--- src/rtl/ddr2_cmd_arbiter.sv ---
// Round-robin arbiter sharing one DDR2 MIG app interface between a write and a read
// requester; sequences write-data/command handshakes and tracks outstanding reads.
module ddr2_cmd_arbiter #(
    parameter int ADDR_W  = 27,
    parameter int DATA_W  = 128,
    parameter int MAX_OUT = 4
) (
    input  logic              clk,
    input  logic              reset,
    input  logic              wr_req,
    input  logic [ADDR_W-1:0] wr_addr,
    input  logic [DATA_W-1:0] wr_data,
    output logic              wr_ack,
    input  logic              rd_req,
    input  logic [ADDR_W-1:0] rd_addr,
    output logic              rd_ack,
    output logic              rd_valid,
    output logic [DATA_W-1:0] rd_data,
    output logic              busy,
    input  logic              app_rdy,
    input  logic              app_wdf_rdy,
    input  logic              app_rd_data_valid,
    input  logic [DATA_W-1:0] app_rd_data,
    output logic              app_en,
    output logic [2:0]        app_cmd,
    output logic [ADDR_W-1:0] app_addr,
    output logic              app_wdf_wren,
    output logic              app_wdf_end,
    output logic [DATA_W-1:0] app_wdf_data
);
    localparam int               CNT_W    = $clog2(MAX_OUT + 1);
    localparam logic [CNT_W-1:0] CNT_MAX  = CNT_W'(MAX_OUT);
    localparam logic [CNT_W-1:0] CNT_ONE  = CNT_W'(1);
    localparam logic [2:0]       CMD_WR   = 3'b000;
    localparam logic [2:0]       CMD_RD   = 3'b001;
    localparam logic             GRANT_WR = 1'b0;
    localparam logic             GRANT_RD = 1'b1;

    typedef enum logic [1:0] {
        IDLE    = 2'd0,
        WR_DATA = 2'd1,
        WR_CMD  = 2'd2,
        RD_CMD  = 2'd3
    } state_t;

    state_t            state_q, state_d;
    logic              last_grant_q, last_grant_d;
    logic [CNT_W-1:0]  cnt_q, cnt_d;
    logic [ADDR_W-1:0] wr_addr_lat_q, wr_addr_lat_d;
    logic              wr_ack_q, wr_ack_d;
    logic              rd_ack_q, rd_ack_d;
    logic              rd_valid_q, rd_valid_d;
    logic [DATA_W-1:0] rd_data_q, rd_data_d;
    logic              busy_q, busy_d;
    logic              app_en_q, app_en_d;
    logic [2:0]        app_cmd_q, app_cmd_d;
    logic [ADDR_W-1:0] app_addr_q, app_addr_d;
    logic              app_wdf_wren_q, app_wdf_wren_d;
    logic [DATA_W-1:0] app_wdf_data_q, app_wdf_data_d;

    logic wr_elig_s, rd_elig_s, grant_wr_s, grant_rd_s, cnt_inc_s, cnt_dec_s;

    // The ack guard keeps a requester still holding req in its ack cycle from a second grant.
    assign wr_elig_s  = wr_req && !wr_ack_q;
    assign rd_elig_s  = rd_req && !rd_ack_q && (cnt_q != CNT_MAX);
    assign grant_wr_s = wr_elig_s && (!rd_elig_s || (last_grant_q == GRANT_RD));
    assign grant_rd_s = rd_elig_s && !grant_wr_s;
    assign cnt_dec_s  = app_rd_data_valid && (cnt_q != '0);

    // Next-state, next-output and outstanding-count computation.
    always_comb begin
        state_d        = state_q;
        last_grant_d   = last_grant_q;
        wr_addr_lat_d  = wr_addr_lat_q;
        app_en_d       = app_en_q;
        app_cmd_d      = app_cmd_q;
        app_addr_d     = app_addr_q;
        app_wdf_wren_d = app_wdf_wren_q;
        app_wdf_data_d = app_wdf_data_q;
        wr_ack_d       = 1'b0;
        rd_ack_d       = 1'b0;
        cnt_inc_s      = 1'b0;
        rd_valid_d     = app_rd_data_valid;
        rd_data_d      = app_rd_data;
        busy_d         = (state_q != IDLE) || (cnt_q != '0);

        case (state_q)
            IDLE: begin
                if (grant_wr_s) begin
                    last_grant_d   = GRANT_WR;
                    wr_addr_lat_d  = wr_addr;
                    app_wdf_data_d = wr_data;
                    app_wdf_wren_d = 1'b1;
                    state_d        = WR_DATA;
                end else if (grant_rd_s) begin
                    last_grant_d = GRANT_RD;
                    app_en_d     = 1'b1;
                    app_cmd_d    = CMD_RD;
                    app_addr_d   = rd_addr;
                    state_d      = RD_CMD;
                end else begin
                    state_d = IDLE;
                end
            end
            WR_DATA: begin
                if (app_wdf_rdy) begin
                    app_wdf_wren_d = 1'b0;
                    app_en_d       = 1'b1;
                    app_cmd_d      = CMD_WR;
                    app_addr_d     = wr_addr_lat_q;
                    state_d        = WR_CMD;
                end else begin
                    state_d = WR_DATA;
                end
            end
            WR_CMD: begin
                if (app_rdy) begin
                    app_en_d = 1'b0;
                    wr_ack_d = 1'b1;
                    state_d  = IDLE;
                end else begin
                    state_d = WR_CMD;
                end
            end
            RD_CMD: begin
                if (app_rdy) begin
                    app_en_d  = 1'b0;
                    rd_ack_d  = 1'b1;
                    cnt_inc_s = 1'b1;
                    state_d   = IDLE;
                end else begin
                    state_d = RD_CMD;
                end
            end
            default: begin
                app_en_d       = 1'b0;
                app_wdf_wren_d = 1'b0;
                state_d        = IDLE;
            end
        endcase

        if (cnt_inc_s && !cnt_dec_s) begin
            cnt_d = cnt_q + CNT_ONE;
        end else if (cnt_dec_s && !cnt_inc_s) begin
            cnt_d = cnt_q - CNT_ONE;
        end else begin
            cnt_d = cnt_q;
        end
    end

    // State and output registers; last_grant resets to READ so write wins the first tie.
    always_ff @(posedge clk) begin
        if (reset) begin
            state_q        <= IDLE;
            last_grant_q   <= GRANT_RD;
            cnt_q          <= '0;
            wr_addr_lat_q  <= '0;
            wr_ack_q       <= 1'b0;
            rd_ack_q       <= 1'b0;
            rd_valid_q     <= 1'b0;
            rd_data_q      <= '0;
            busy_q         <= 1'b0;
            app_en_q       <= 1'b0;
            app_cmd_q      <= 3'b000;
            app_addr_q     <= '0;
            app_wdf_wren_q <= 1'b0;
            app_wdf_data_q <= '0;
        end else begin
            state_q        <= state_d;
            last_grant_q   <= last_grant_d;
            cnt_q          <= cnt_d;
            wr_addr_lat_q  <= wr_addr_lat_d;
            wr_ack_q       <= wr_ack_d;
            rd_ack_q       <= rd_ack_d;
            rd_valid_q     <= rd_valid_d;
            rd_data_q      <= rd_data_d;
            busy_q         <= busy_d;
            app_en_q       <= app_en_d;
            app_cmd_q      <= app_cmd_d;
            app_addr_q     <= app_addr_d;
            app_wdf_wren_q <= app_wdf_wren_d;
            app_wdf_data_q <= app_wdf_data_d;
        end
    end

    assign wr_ack       = wr_ack_q;
    assign rd_ack       = rd_ack_q;
    assign rd_valid     = rd_valid_q;
    assign rd_data      = rd_data_q;
    assign busy         = busy_q;
    assign app_en       = app_en_q;
    assign app_cmd      = app_cmd_q;
    assign app_addr     = app_addr_q;
    assign app_wdf_wren = app_wdf_wren_q;
    assign app_wdf_end  = app_wdf_wren_q;
    assign app_wdf_data = app_wdf_data_q;

endmodule

--- config.mk ---
export PLATFORM = asap7
export DESIGN_NAME = ddr2_cmd_arbiter
export DESIGN_NICKNAME = d
export VERILOG_FILES = /design/src/rtl/ddr2_cmd_arbiter.sv
export SDC_FILE = /design/constraint.sdc
export NUM_CORES = 1
export LEC_CHECK = 0
export BUFFER_PORTS_ARGS = -buffer_cell BUFx2_ASAP7_75t_R
export CORE_ASPECT_RATIO = 0.6
export CORE_UTILIZATION = 50
export CORNER = WC
export CTS_CLUSTER_SIZE = 40
export DETAILED_ROUTE_END_ITERATION = 10
export GPL_ROUTABILITY_DRIVEN = 0
export PLACE_DENSITY_LB_ADDON = 0.3
export SYNTH_ARGS = -nofsm -noshare
export SYNTH_HDL_FRONTEND = slang
export SYNTH_SLANG_ARGS = --single-unit
--- constraint.sdc ---
# times in ps, capacitances in fF
create_clock -name clk -period 530 [get_ports clk]
set_input_delay 53 -clock clk [delete_from_list [all_inputs] [get_ports clk]]
set_output_delay 53 -clock clk [all_outputs]
set_load 3 [all_outputs]
==> run summary, run 1 <==
Status: completed
Worst Hold Endpoint: app_wdf_data[39]
Final min period: 481 ps
Sink Count: 323
Maximum number of pins on one net before global-route repair: 93
RSZ-0062 raised after global routing: no
Final setup violation count: 0
Data required time of the worst path: 643 ps
Summed instance area of the synthesized netlist: 195 sq um
Slack of the worst reg-to-reg path: 49 ps
Core region area: 385 sq um
Post-route antenna net violation count: 0
Maximum Capacitance Violations: 0
Ratio of cells with drive above 1 in the final layout: 59.7%
Number of antenna cells inserted: 0
Clk_skew: 10.9 ps
Die Width: 27.5 microns
Power Dens Cells: 5620 nW/um^2
Nature of the critical path startpoint: register
Final hold violations: 0
Number of slew-limit violations in the final report: 0
Count of different cell masters after synthesis: 28
Combinational cell fraction of total power: 26.4%
Proportion of total power due to net switching: 27.8%
Clock tree from TritonCTS: built
M3 wirelength from detailed routing: 2500 microns
Seq cells post-synth: 323
Most common flop cell mapped by yosys: DFFHQNx1_ASAP7_75t_R
Wire length per cell: 2.35 microns
Period Utilization, post-route: 90.8%
Worst hold stages: 3
Net count of the finished layout: 2593
Fraction of the yosys area taken by sequential cells: 48.3%
Vias in the first global route: 15064
Drt via density: 6.78
Library cell with the highest instance count after synthesis: INVx1_ASAP7_75t_R
Number of buffers between clock root and the deepest sink: 3
Iteration-0 DRC Markers: 493
Growth of design area from synthesis to finish: 30.1%
Biggest area consumer among synthesized cells: DFFHQNx1_ASAP7_75t_R
Terminus of the critical flop-to-flop path: app_wdf_data[120]
Area occupied by registers: 94.2 sq um
Final global-route overflow total: 0
Syn_area_per_cell: 0.123 sq um
M2 Wirelength: 1890 microns
GRT Overall Usage: 13.6%
Reg-to-reg critical path startpoint: state_q[1]
Sequential group share of total power: 46.6%
Fill count: 1721
Max Clk Rate: 2080 MHz
Detailed-router iteration count before antenna repair: 4
M4 layer wire length in the routed design: 852 microns
Clock network latency to the later pin of the worst-skew pair: 122 ps
Hold/Removal Path Class: input pin to register
Accumulated negative setup slack: 0 ps
HPWL after detailed placement: 3760 microns
Worst-path fanout max: 86
Number of warnings reported in the yosys synthesis log: 1
# port buffers: 607
Worst setup path class: register to register
Cell-internal power: 1030 uW
Clock transition at the registers of the reported paths: 24 ps
Number of buffers inserted during clock tree synthesis: 17
Full die area: 476 sq um
Launch instance of the worst min-delay path: wr_data[39]
Post-CTS Setup Inserts: 0
Biggest area contributors in the synthesized netlist: DFFHQNx1_ASAP7_75t_R (48%), OA211x2_ASAP7_75t_R (11%), INVx1_ASAP7_75t_R (7.3%)
Root buffer cell: BUFx8_ASAP7_75t_R
Share of flip-flops with an asynchronous set or reset after synthesis: 0%
Std-Cell Rows: 56
Commonest cells in the synthesized netlist: INVx1_ASAP7_75t_R (326), DFFHQNx1_ASAP7_75t_R (323), OA211x2_ASAP7_75t_R (183), OR3x1_ASAP7_75t_R (161), BUFx2_ASAP7_75t_R (150)
Measured slew at the worst slew-check pin: 247 ps
Number of H-tree levels: 1
Post-synth top area share: 48.3%
Worst vdd rail ir drop: 2.61 mV
Clock group share of total power: 26.9%
Worst slew margin: 22.9%
Number of instances in the synthesized netlist: 1582
Data arrival, critical path: 594 ps
# placed instances: 2081
Non-filler cells in the finished layout: 2425
Wirelength, routed: 5690 microns
Switching power total: 397 uW
Y dimension of the die: 17.3 microns
Effective utilization at floorplan: 50.7%
Number of placed I/O pins: 610
Count of vias placed by the detailed router: 16443
DRC violations left: 0
Nature of the critical path endpoint: register
Wire length of the first global-routing pass: 8300 microns
Path depth of the worst reg2reg path: 6
Area of the multi-input gates: 64.4 sq um
Leakage power total: 3.25 uW
==> cells by family after synthesis <==
family          after synthesis  synth area share (%)
other cells                   1                0.0224
flops                       323                  48.3
simple gates                373                  16.8
xor+xnor                      1                0.0822
buf+inv                     603                  18.7
compound gates              281                  16.1
==> cells in the final DEF (no fill, tap or decap), drive strengths merged <==
cell	count
INV	326
BUF	978
OA211	183
AO31	1
AO22	1
AND4	2
AOI21	2
AO221	2
NAND2	5
NOR2	36
XNOR2	1
TIELO	2
AO21	28
OR3	161
OAI21	1
OR5	1
AND3	30
AND2	137
AO32	1
DFFHQN	323
OA21	59
AOI211	2
NAND3	1
AO33	1
==> stage by stage <==
step           total power, uW  setup WS [ps]  utilization (%)  cell area (sq um)  hold WS [ps]
2_1_floorplan              964           97.5                -                195          62.6
3_3_place_gp              1020           95.5             58.3                224          88.3
4_1_cts                   1410           85.5             64.9                250         0.420
6_report                  1430           48.7             66.0                254          3.66
5_1_grt                   1460           53.6             66.0                254        -0.164
3_5_place_dp              1020           95.1             58.3                224          88.4
==> worst max path at each step <==
stage	start	end	slack (ps)	cells after the start
final	state_q[1]	app_wdf_data[120]	49	6
after global routing	state_q[1]	app_wdf_data[120]	54	6
after CTS	state_q[0]	app_addr[24]	85	5
after detailed placement	state_q[1]	app_wdf_data[69]	95	6
after global placement	state_q[1]	wr_addr_lat_q[0]	95	6
after floorplan	cnt_q[2]	app_wdf_data[10]	98	7
==> power by group through the flow <==
stage | logic [uW] | clock network, uW | registers, uW
floorplan | 284 | 0 | 680
global route | 392 | 399 | 667
detailed placement | 340 | 0 | 682
finish | 377 | 384 | 665
global placement | 338 | 0 | 682
CTS | 367 | 383 | 664
==> registers in the layout (all words and copies together), names as in the netlist <==
register / flops
state_q: 2
last_grant_q: 1
rd_ack: 1
app_wdf_data: 128
wr_addr_lat_q: 27
rd_valid: 1
rd_data: 128
app_cmd: 1
app_en: 1
app_wdf_end: 1
cnt_q: 3
wr_ack: 1
app_addr: 27
busy: 1
==> area by class of cell <==
type,count,area share [%]
Sequential cell,323,37.1
Timing Repair Buffer,951,27.6
Multi-Input combinational cell,655,25.4
Inverter,326,5.64
Clock buffer,27,2.55
Tap cell,141,1.62
Tie cell,2,0.0345
==> metal layers <==
metal,track usage (%),vias to the layer above
M1,-,6210
M2,28.7,8329
M3,25.2,1470
M4,7.45,430
M5,5.98,2
M6,0,2
M7,0,-
==> critical path: stages (launching register included) <==
cell                  delay (ps)
DFFHQNx2_ASAP7_75t_R          95
NAND2x1_ASAP7_75t_R           22
OR3x1_ASAP7_75t_R             59
BUFx6f_ASAP7_75t_R            47
BUFx6f_ASAP7_75t_R            53
OR3x1_ASAP7_75t_R             73
OA211x2_ASAP7_75t_R           56
==> timing repair <==
item | in CTS | in global routing
hold buffers | 260 | 57
endpoints found under the hold margin | 134 | 57
gates resized for setup | 0 | 0
No activity file was read; power rests on OpenSTA's default activity.
==> run 2, diff against run 1 <==
ABC_AREA = 1   (was not set)
==> run summary, run 2 <==
Status: completed (unchanged)
Data arrival, critical path: 580 ps (was 594 ps)
Max Clk Rate: 2020 MHz (was 2080 MHz)
Commonest cells in the synthesized netlist: INVx1_ASAP7_75t_R (329), DFFHQNx1_ASAP7_75t_R (323), OAI21x1_ASAP7_75t_R (189), AOI21x1_ASAP7_75t_R (187), NAND2x1_ASAP7_75t_R (168) (was INVx1_ASAP7_75t_R (326), DFFHQNx1_ASAP7_75t_R (323), OA211x2_ASAP7_75t_R (183), OR3x1_ASAP7_75t_R (161), BUFx2_ASAP7_75t_R (150))
Share of flip-flops with an asynchronous set or reset after synthesis: 0% (unchanged)
Wire length per cell: 2.23 microns (was 2.35 microns)
Hold/Removal Path Class: input pin to register (unchanged)
# placed instances: 2219 (was 2081)
Wire length of the first global-routing pass: 9050 microns (was 8300 microns)
RSZ-0062 raised after global routing: no (unchanged)
Accumulated negative setup slack: 0 ps (unchanged)
Vias in the first global route: 16786 (was 15064)
Final hold violations: 0 (unchanged)
Largest incremental delay on the critical path: 106 ps (was 95 ps)
DRC violations left: 0 (unchanged)
Biggest area contributors in the synthesized netlist: DFFHQNx1_ASAP7_75t_R (48%), OAI21x1_ASAP7_75t_R (11%), AOI21x1_ASAP7_75t_R (11%) (was DFFHQNx1_ASAP7_75t_R (48%), OA211x2_ASAP7_75t_R (11%), INVx1_ASAP7_75t_R (7.3%))
# port buffers: 607 (unchanged)
Fraction of the yosys area taken by sequential cells: 47.8% (was 48.3%)
Clock tree from TritonCTS: built (unchanged)
Leakage power total: 3.63 uW (was 3.25 uW)
Clock transition at the registers of the reported paths: 30 ps (was 24 ps)
Number of slew-limit violations in the final report: 0 (unchanged)
Number of instances in the synthesized netlist: 1541 (was 1582)
Detailed-router iteration count before antenna repair: 4 (unchanged)
Buffering stage count on the worst path with inverters included: 3 (was 2)
Number of antenna cells inserted: 0 (unchanged)
Non-filler cells in the finished layout: 2876 (was 2425)
Full die area: 480 sq um (was 476 sq um)
Number of H-tree levels: 1 (unchanged)
Final setup violation count: 0 (unchanged)
Post-route antenna net violation count: 0 (unchanged)
Master of the slowest instance on the critical path: DFFHQNx1_ASAP7_75t_R (was DFFHQNx2_ASAP7_75t_R)
Core region area: 387 sq um (was 385 sq um)
Commonest cells after routing, fill and taps aside: BUFx2_ASAP7_75t_R (1242), INVx1_ASAP7_75t_R (328), DFFHQNx1_ASAP7_75t_R (322), OAI21x1_ASAP7_75t_R (189), AOI21x1_ASAP7_75t_R (187) (was BUFx2_ASAP7_75t_R (939), INVx1_ASAP7_75t_R (324), DFFHQNx1_ASAP7_75t_R (321), OA211x2_ASAP7_75t_R (183), OR3x1_ASAP7_75t_R (161))
Period Utilization, post-route: 93.3% (was 90.8%)
Count of different cell masters after synthesis: 20 (was 28)
Number of placed I/O pins: 610 (unchanged)
M2 usage: 29.0% (was 28.7%)
Final global-route overflow total: 0 (unchanged)
CP Cell Sequence: AND2x2 -> INVx6 -> BUFx6f -> BUFx24 -> OAI21x1 -> AOI21x1 (was NAND2x1 -> OR3x1 -> BUFx6f -> BUFx6f -> OR3x1 -> OA211x2)
M3 usage in global routing: 30.6% (was 25.2%)
Worst vdd rail ir drop: 2.86 mV (was 2.61 mV)
Final min period: 495 ps (was 481 ps)
Count of vias placed by the detailed router: 18277 (was 16443)
Nature of the critical path startpoint: register (unchanged)
Growth of design area from synthesis to finish: 49.3% (was 30.1%)
Measured slew at the worst slew-check pin: 263 ps (was 247 ps)
Maximum number of pins on one net before global-route repair: 74 (was 93)
Library cell with the highest instance count after synthesis: INVx1_ASAP7_75t_R (unchanged)
Number of buffers between clock root and the deepest sink: 3 (unchanged)
Maximum Capacitance Violations: 0 (unchanged)
Worst setup path class: register to register (unchanged)
Post-synth top area share: 47.8% (was 48.3%)
Iteration-0 DRC Markers: 226 (was 493)
Seq cells post-synth: 323 (unchanged)
Ratio of cells with drive above 1 in the final layout: 52.7% (was 59.7%)
Drt via density: 6.36 (was 6.78)
HPWL after detailed placement: 3910 microns (was 3760 microns)
Std-Cell Rows: 56 (unchanged)
Power Dens Cells: 5890 nW/um^2 (was 5620 nW/um^2)
Syn_area_per_cell: 0.128 sq um (was 0.123 sq um)
Wirelength, routed: 6400 microns (was 5690 microns)
Net count of the finished layout: 3042 (was 2593)
Routing usage on M4: 6.92% (was 7.45%)
Most common flop cell mapped by yosys: DFFHQNx1_ASAP7_75t_R (unchanged)
GRT Overall Usage: 14.7% (was 13.6%)
Root buffer cell: BUFx8_ASAP7_75t_R (unchanged)
Nature of the critical path endpoint: register (unchanged)
Number of warnings reported in the yosys synthesis log: 1 (unchanged)
Summed instance area of the synthesized netlist: 197 sq um (was 195 sq um)
Number of buffers inserted during clock tree synthesis: 17 (unchanged)
Sink Count: 323 (unchanged)
Data required time of the worst path: 616 ps (was 643 ps)
Most frequent standard cell in the layout excluding fill and tap cells: BUFx2_ASAP7_75t_R (unchanged)
Clk_skew: 11.9 ps (was 10.9 ps)
Clock network latency to the later pin of the worst-skew pair: 123 ps (was 122 ps)
Y dimension of the die: 17.4 microns (was 17.3 microns)
Effective utilization at floorplan: 50.9% (was 50.7%)
Biggest area consumer among synthesized cells: DFFHQNx1_ASAP7_75t_R (unchanged)
Die Width: 27.6 microns (was 27.5 microns)
Critical path's top delay family: buffers and inverters (was simple AND/OR/NAND/NOR gates)
Post-cts gate resize count: 0 (unchanged)
Most utilized layer in the global route result: M3 (was M2)
Worst slew margin: 17.7% (was 22.9%)
Worst-path fanout max: 38 (was 86)
run 2: metrics by stage:
| stage | hold WS [ps] | cell area (sq um) | worst slack, ps | total power, uW | utilization [%] |
|---|---|---|---|---|---|
| 2_1_floorplan | 58.9 | 197 | 133 | 1120 | - |
| 3_3_place_gp | 81.7 | 241 | 100 | 1250 | 62.2 |
| 3_5_place_dp | 83.7 | 241 | 93.0 | 1250 | 62.2 |
| 4_1_cts | -35.1 | 281 | 69.3 | 1690 | 72.5 |
| 5_1_grt | 2.89 | 294 | 28.3 | 1770 | 76.0 |
| 6_report | 7.64 | 294 | 35.3 | 1730 | 76.0 |
run 2: timing repair:
action,4_1_cts,5_1_grt
hold endpoints to repair,318,101
hold buffers,451,176
setup buffers,0,0
run 2: worst reg2reg max path, delay by kind of cell, from the launching register on:
| kind | cells | stage delay [ps] |
|---|---|---|
| AO/OA/AOI/OAI | 2 | 71 |
| buffers and inverters | 3 | 222 |
| flip-flops | 1 | 106 |
| AND/OR/NAND/NOR | 1 | 59 |
run 2: area by class of cell:
cell class                      count  area, sq um
Fill cell                        1525         93.0
Clock inverter                      3        0.248
Inverter                          330         14.6
Multi-Input combinational cell    783         79.8
Sequential cell                   323         94.2
Clock buffer                       26         6.97
Timing Repair Buffer             1268         94.0
Tie cell                            2       0.0875
Tap cell                          141         4.11
run 2: report_power, final:
| group | switching, uW | internal (uW) |
|---|---|---|
| clock network | 196 | 218 |
| logic | 380 | 243 |
| registers | 21.4 | 669 |
| total | 597 | 1130 |
run 2: final timing paths:
kind	to	slack (ps)	startpoint	cells past startpoint
max	app_wdf_data[80]	35	state_q[0]	6
min	rd_data[125]	8	app_rd_data[125]	4
max reg2reg	app_wdf_data[80]	35	state_q[0]	6
min reg2reg	app_en	83	app_en	1
run 2: kinds of logic after synthesis:
family,after synthesis,share of synthesized area [%]
other cells,1,0.0222
compound gates,411,23.9
flops,323,47.8
xor+xnor,3,0.244
simple gates,369,16.4
buf+inv,434,11.7
run 2: per-layer routing:
metal	vias to the layer above	wire length, microns
M5	0	434
M7	-	0
M6	0	0
M4	470	908
M2	9306	1890
M3	1497	3170
M1	7004	-
==> run 3, diff against run 2 <==
CTS_BUF_LIST = BUFx8_ASAP7_75t_R   (was not set)
==> run summary, run 3 (synthesis results as in run 2) <==
Final min period: 480 ps (was 495 ps)
Measured slew at the worst slew-check pin: 345 ps (was 263 ps)
Accumulated negative setup slack: 0 ps (unchanged)
Worst setup path class: register to register (unchanged)
Total power consumption of the routed design: 1740 uW (was 1730 uW)
Maximum Capacitance Violations: 0 (unchanged)
Post-route antenna net violation count: 0 (unchanged)
Failing checks: slew limit
Clk_skew: 7.06 ps (was 11.9 ps)
Slack of the worst reg-to-reg path: 50 ps (was 35 ps)
Clock transition at the registers of the reported paths: 23 ps (was 30 ps)
Vias in the first global route: 17006 (was 16786)
Reg-to-reg critical path startpoint: state_q[0] (unchanged)
Period Utilization, post-route: 90.6% (was 93.3%)
Fin worst setup slack: 50.0 ps (was 35.3 ps)
Worst-path fanout max: 73 (was 38)
Worst slew margin: -7.97% (was 17.7%)
Number of slew-limit violations in the final report: 25 (was 0)
RSZ-0062 raised after global routing: no (unchanged)
Growth of design area from synthesis to finish: 49.2% (was 49.3%)
Post-CTS Setup Inserts: 0 (unchanged)
Wire length per cell: 2.21 microns (was 2.23 microns)
Net count of the finished layout: 3048 (was 3042)
Number of buffers between clock root and the deepest sink: 3 (unchanged)
Die Width: 27.6 microns (unchanged)
Most frequent standard cell in the layout excluding fill and tap cells: BUFx2_ASAP7_75t_R (unchanged)
Final setup violation count: 0 (unchanged)
Drt via density: 6.35 (was 6.36)
Post-cts gate resize count: 0 (unchanged)
Effective utilization at floorplan: 50.9% (unchanged)
Y dimension of the die: 17.4 microns (unchanged)
Number of buffers inserted during clock tree synthesis: 38 (was 17)
Core region area: 387 sq um (unchanged)
Data arrival, critical path: 565 ps (was 580 ps)
Data required time of the worst path: 615 ps (was 616 ps)
Power Dens Cells: 5920 nW/um^2 (was 5890 nW/um^2)
Terminus of the critical flop-to-flop path: app_wdf_data[85] (was app_wdf_data[80])
Leakage power total: 3.61 uW (was 3.63 uW)
Non-filler cells in the finished layout: 2892 (was 2876)
DRC violations left: 0 (unchanged)
Full die area: 480 sq um (unchanged)
Worst vdd rail ir drop: 2.45 mV (was 2.86 mV)
Sink Count: 323 (unchanged)
# port buffers: 607 (unchanged)
HPWL after detailed placement: 3910 microns (unchanged)
Ratio of cells with drive above 1 in the final layout: 52.6% (was 52.7%)
Nature of the critical path startpoint: register (unchanged)
Iteration-0 DRC Markers: 224 (was 226)
Clock tree from TritonCTS: built (unchanged)
Path depth of the worst reg2reg path: 5 (was 6)
Clock network latency to the later pin of the worst-skew pair: 116 ps (was 123 ps)
Root buffer cell: BUFx8_ASAP7_75t_R (unchanged)
Hold/Removal Path Class: input pin to register (unchanged)
Wirelength, routed: 6390 microns (was 6400 microns)
Smallest hold slack: 2.35 ps (was 7.64 ps)
Final global-route overflow total: 0 (unchanged)
Commonest cells after routing, fill and taps aside: BUFx2_ASAP7_75t_R (1228), INVx1_ASAP7_75t_R (339), DFFHQNx1_ASAP7_75t_R (322), OAI21x1_ASAP7_75t_R (189), AOI21x1_ASAP7_75t_R (187) (was BUFx2_ASAP7_75t_R (1242), INVx1_ASAP7_75t_R (328), DFFHQNx1_ASAP7_75t_R (322), OAI21x1_ASAP7_75t_R (189), AOI21x1_ASAP7_75t_R (187))
Number of H-tree levels: 2 (was 1)
Detailed-router iteration count before antenna repair: 4 (unchanged)
Fill count: 1518 (was 1525)
Number of antenna cells inserted: 0 (unchanged)
Nature of the critical path endpoint: register (unchanged)
Maximum number of pins on one net before global-route repair: 74 (unchanged)
Worst slack after detailed placement: 93.0 ps (unchanged)
Status: complete, but fails checks (was completed)
Count of vias placed by the detailed router: 18361 (was 18277)
Std-Cell Rows: 56 (unchanged)
Final hold violations: 0 (unchanged)
Worst Hold Endpoint: app_addr[26] (was rd_data[125])
Worst hold stages: 4 (unchanged)
GRT Overall Usage: 14.9% (was 14.7%)
Number of placed I/O pins: 610 (unchanged)
Launch instance of the worst min-delay path: rd_addr[26] (was app_rd_data[125])
# placed instances: 2219 (unchanged)
Max Clk Rate: 2080 MHz (was 2020 MHz)
Wire length of the first global-routing pass: 9110 microns (was 9050 microns)
[run 3: cell count changes in the layout (fill, tap and decap cells not counted), sizes merged]
cell  delta
INV     +12
BUF      +4
[run 3: routing by layer]
layer | global-route usage, % | wire length, microns | up-vias
M4 | 7.21 | 928 | 465
M2 | 29.2 | 1900 | 9269
M7 | 0 | 0 | -
M3 | 30.9 | 3140 | 1601
M1 | - | - | 7026
M6 | 0 | 0 | 0
M5 | 5.84 | 424 | 0
[run 3: critical path, cell delays in order (launching register included)]
cell                  delay [ps]
DFFHQNx1_ASAP7_75t_R         104
AND2x2_ASAP7_75t_R            59
INVx6_ASAP7_75t_R             37
BUFx6f_ASAP7_75t_R            90
OAI21x1_ASAP7_75t_R           49
AOI21x1_ASAP7_75t_R           27
[run 3: area by class of cell]
cell class / count / area [sq um] / share of cell area (%)
flip-flops and latches: 323 / 94.2 / 32.0
repair buffers: 1253 / 92.6 / 31.5
multi-input cells: 783 / 79.8 / 27.1
well taps: 141 / 4.11 / 1.40
clock buffers: 45 / 7.87 / 2.68
tie cells: 2 / 0.0875 / 0.0298
inverters: 330 / 14.6 / 4.95
clock inverters: 15 / 0.729 / 0.248
[run 3: worst max path at each step]
stage,startpoint,to,slack (ps),cells past startpoint
floorplan,cnt_q[0],app_wdf_data[89],133,7
global placement,cnt_q[0],app_wdf_data[68],100,7
detailed placement,cnt_q[0],app_wdf_data[72],93,7
CTS,cnt_q[0],app_wdf_data[21],75,8
global route,cnt_q[0],app_wdf_data[37],47,8
finish,state_q[0],app_wdf_data[85],50,5
[run 3: power by group]
group          switching, uW  internal, uW
Clock                    200           229
Combinational            378           237
Sequential              21.2           670
Total                    599          1140
[run 3: what timing repair did]
item | in CTS | in global routing
hold buffers | 458 | 155
endpoints found under the setup margin | 0 | 0
hold endpoints to repair | 313 | 92
[run 3: metrics by stage]
step	util, %	instance area, sq um
floorplan	-	197
global placement	62.2	241
detailed placement	62.2	241
CTS	73.0	283
global route	75.9	294
finish	75.9	294
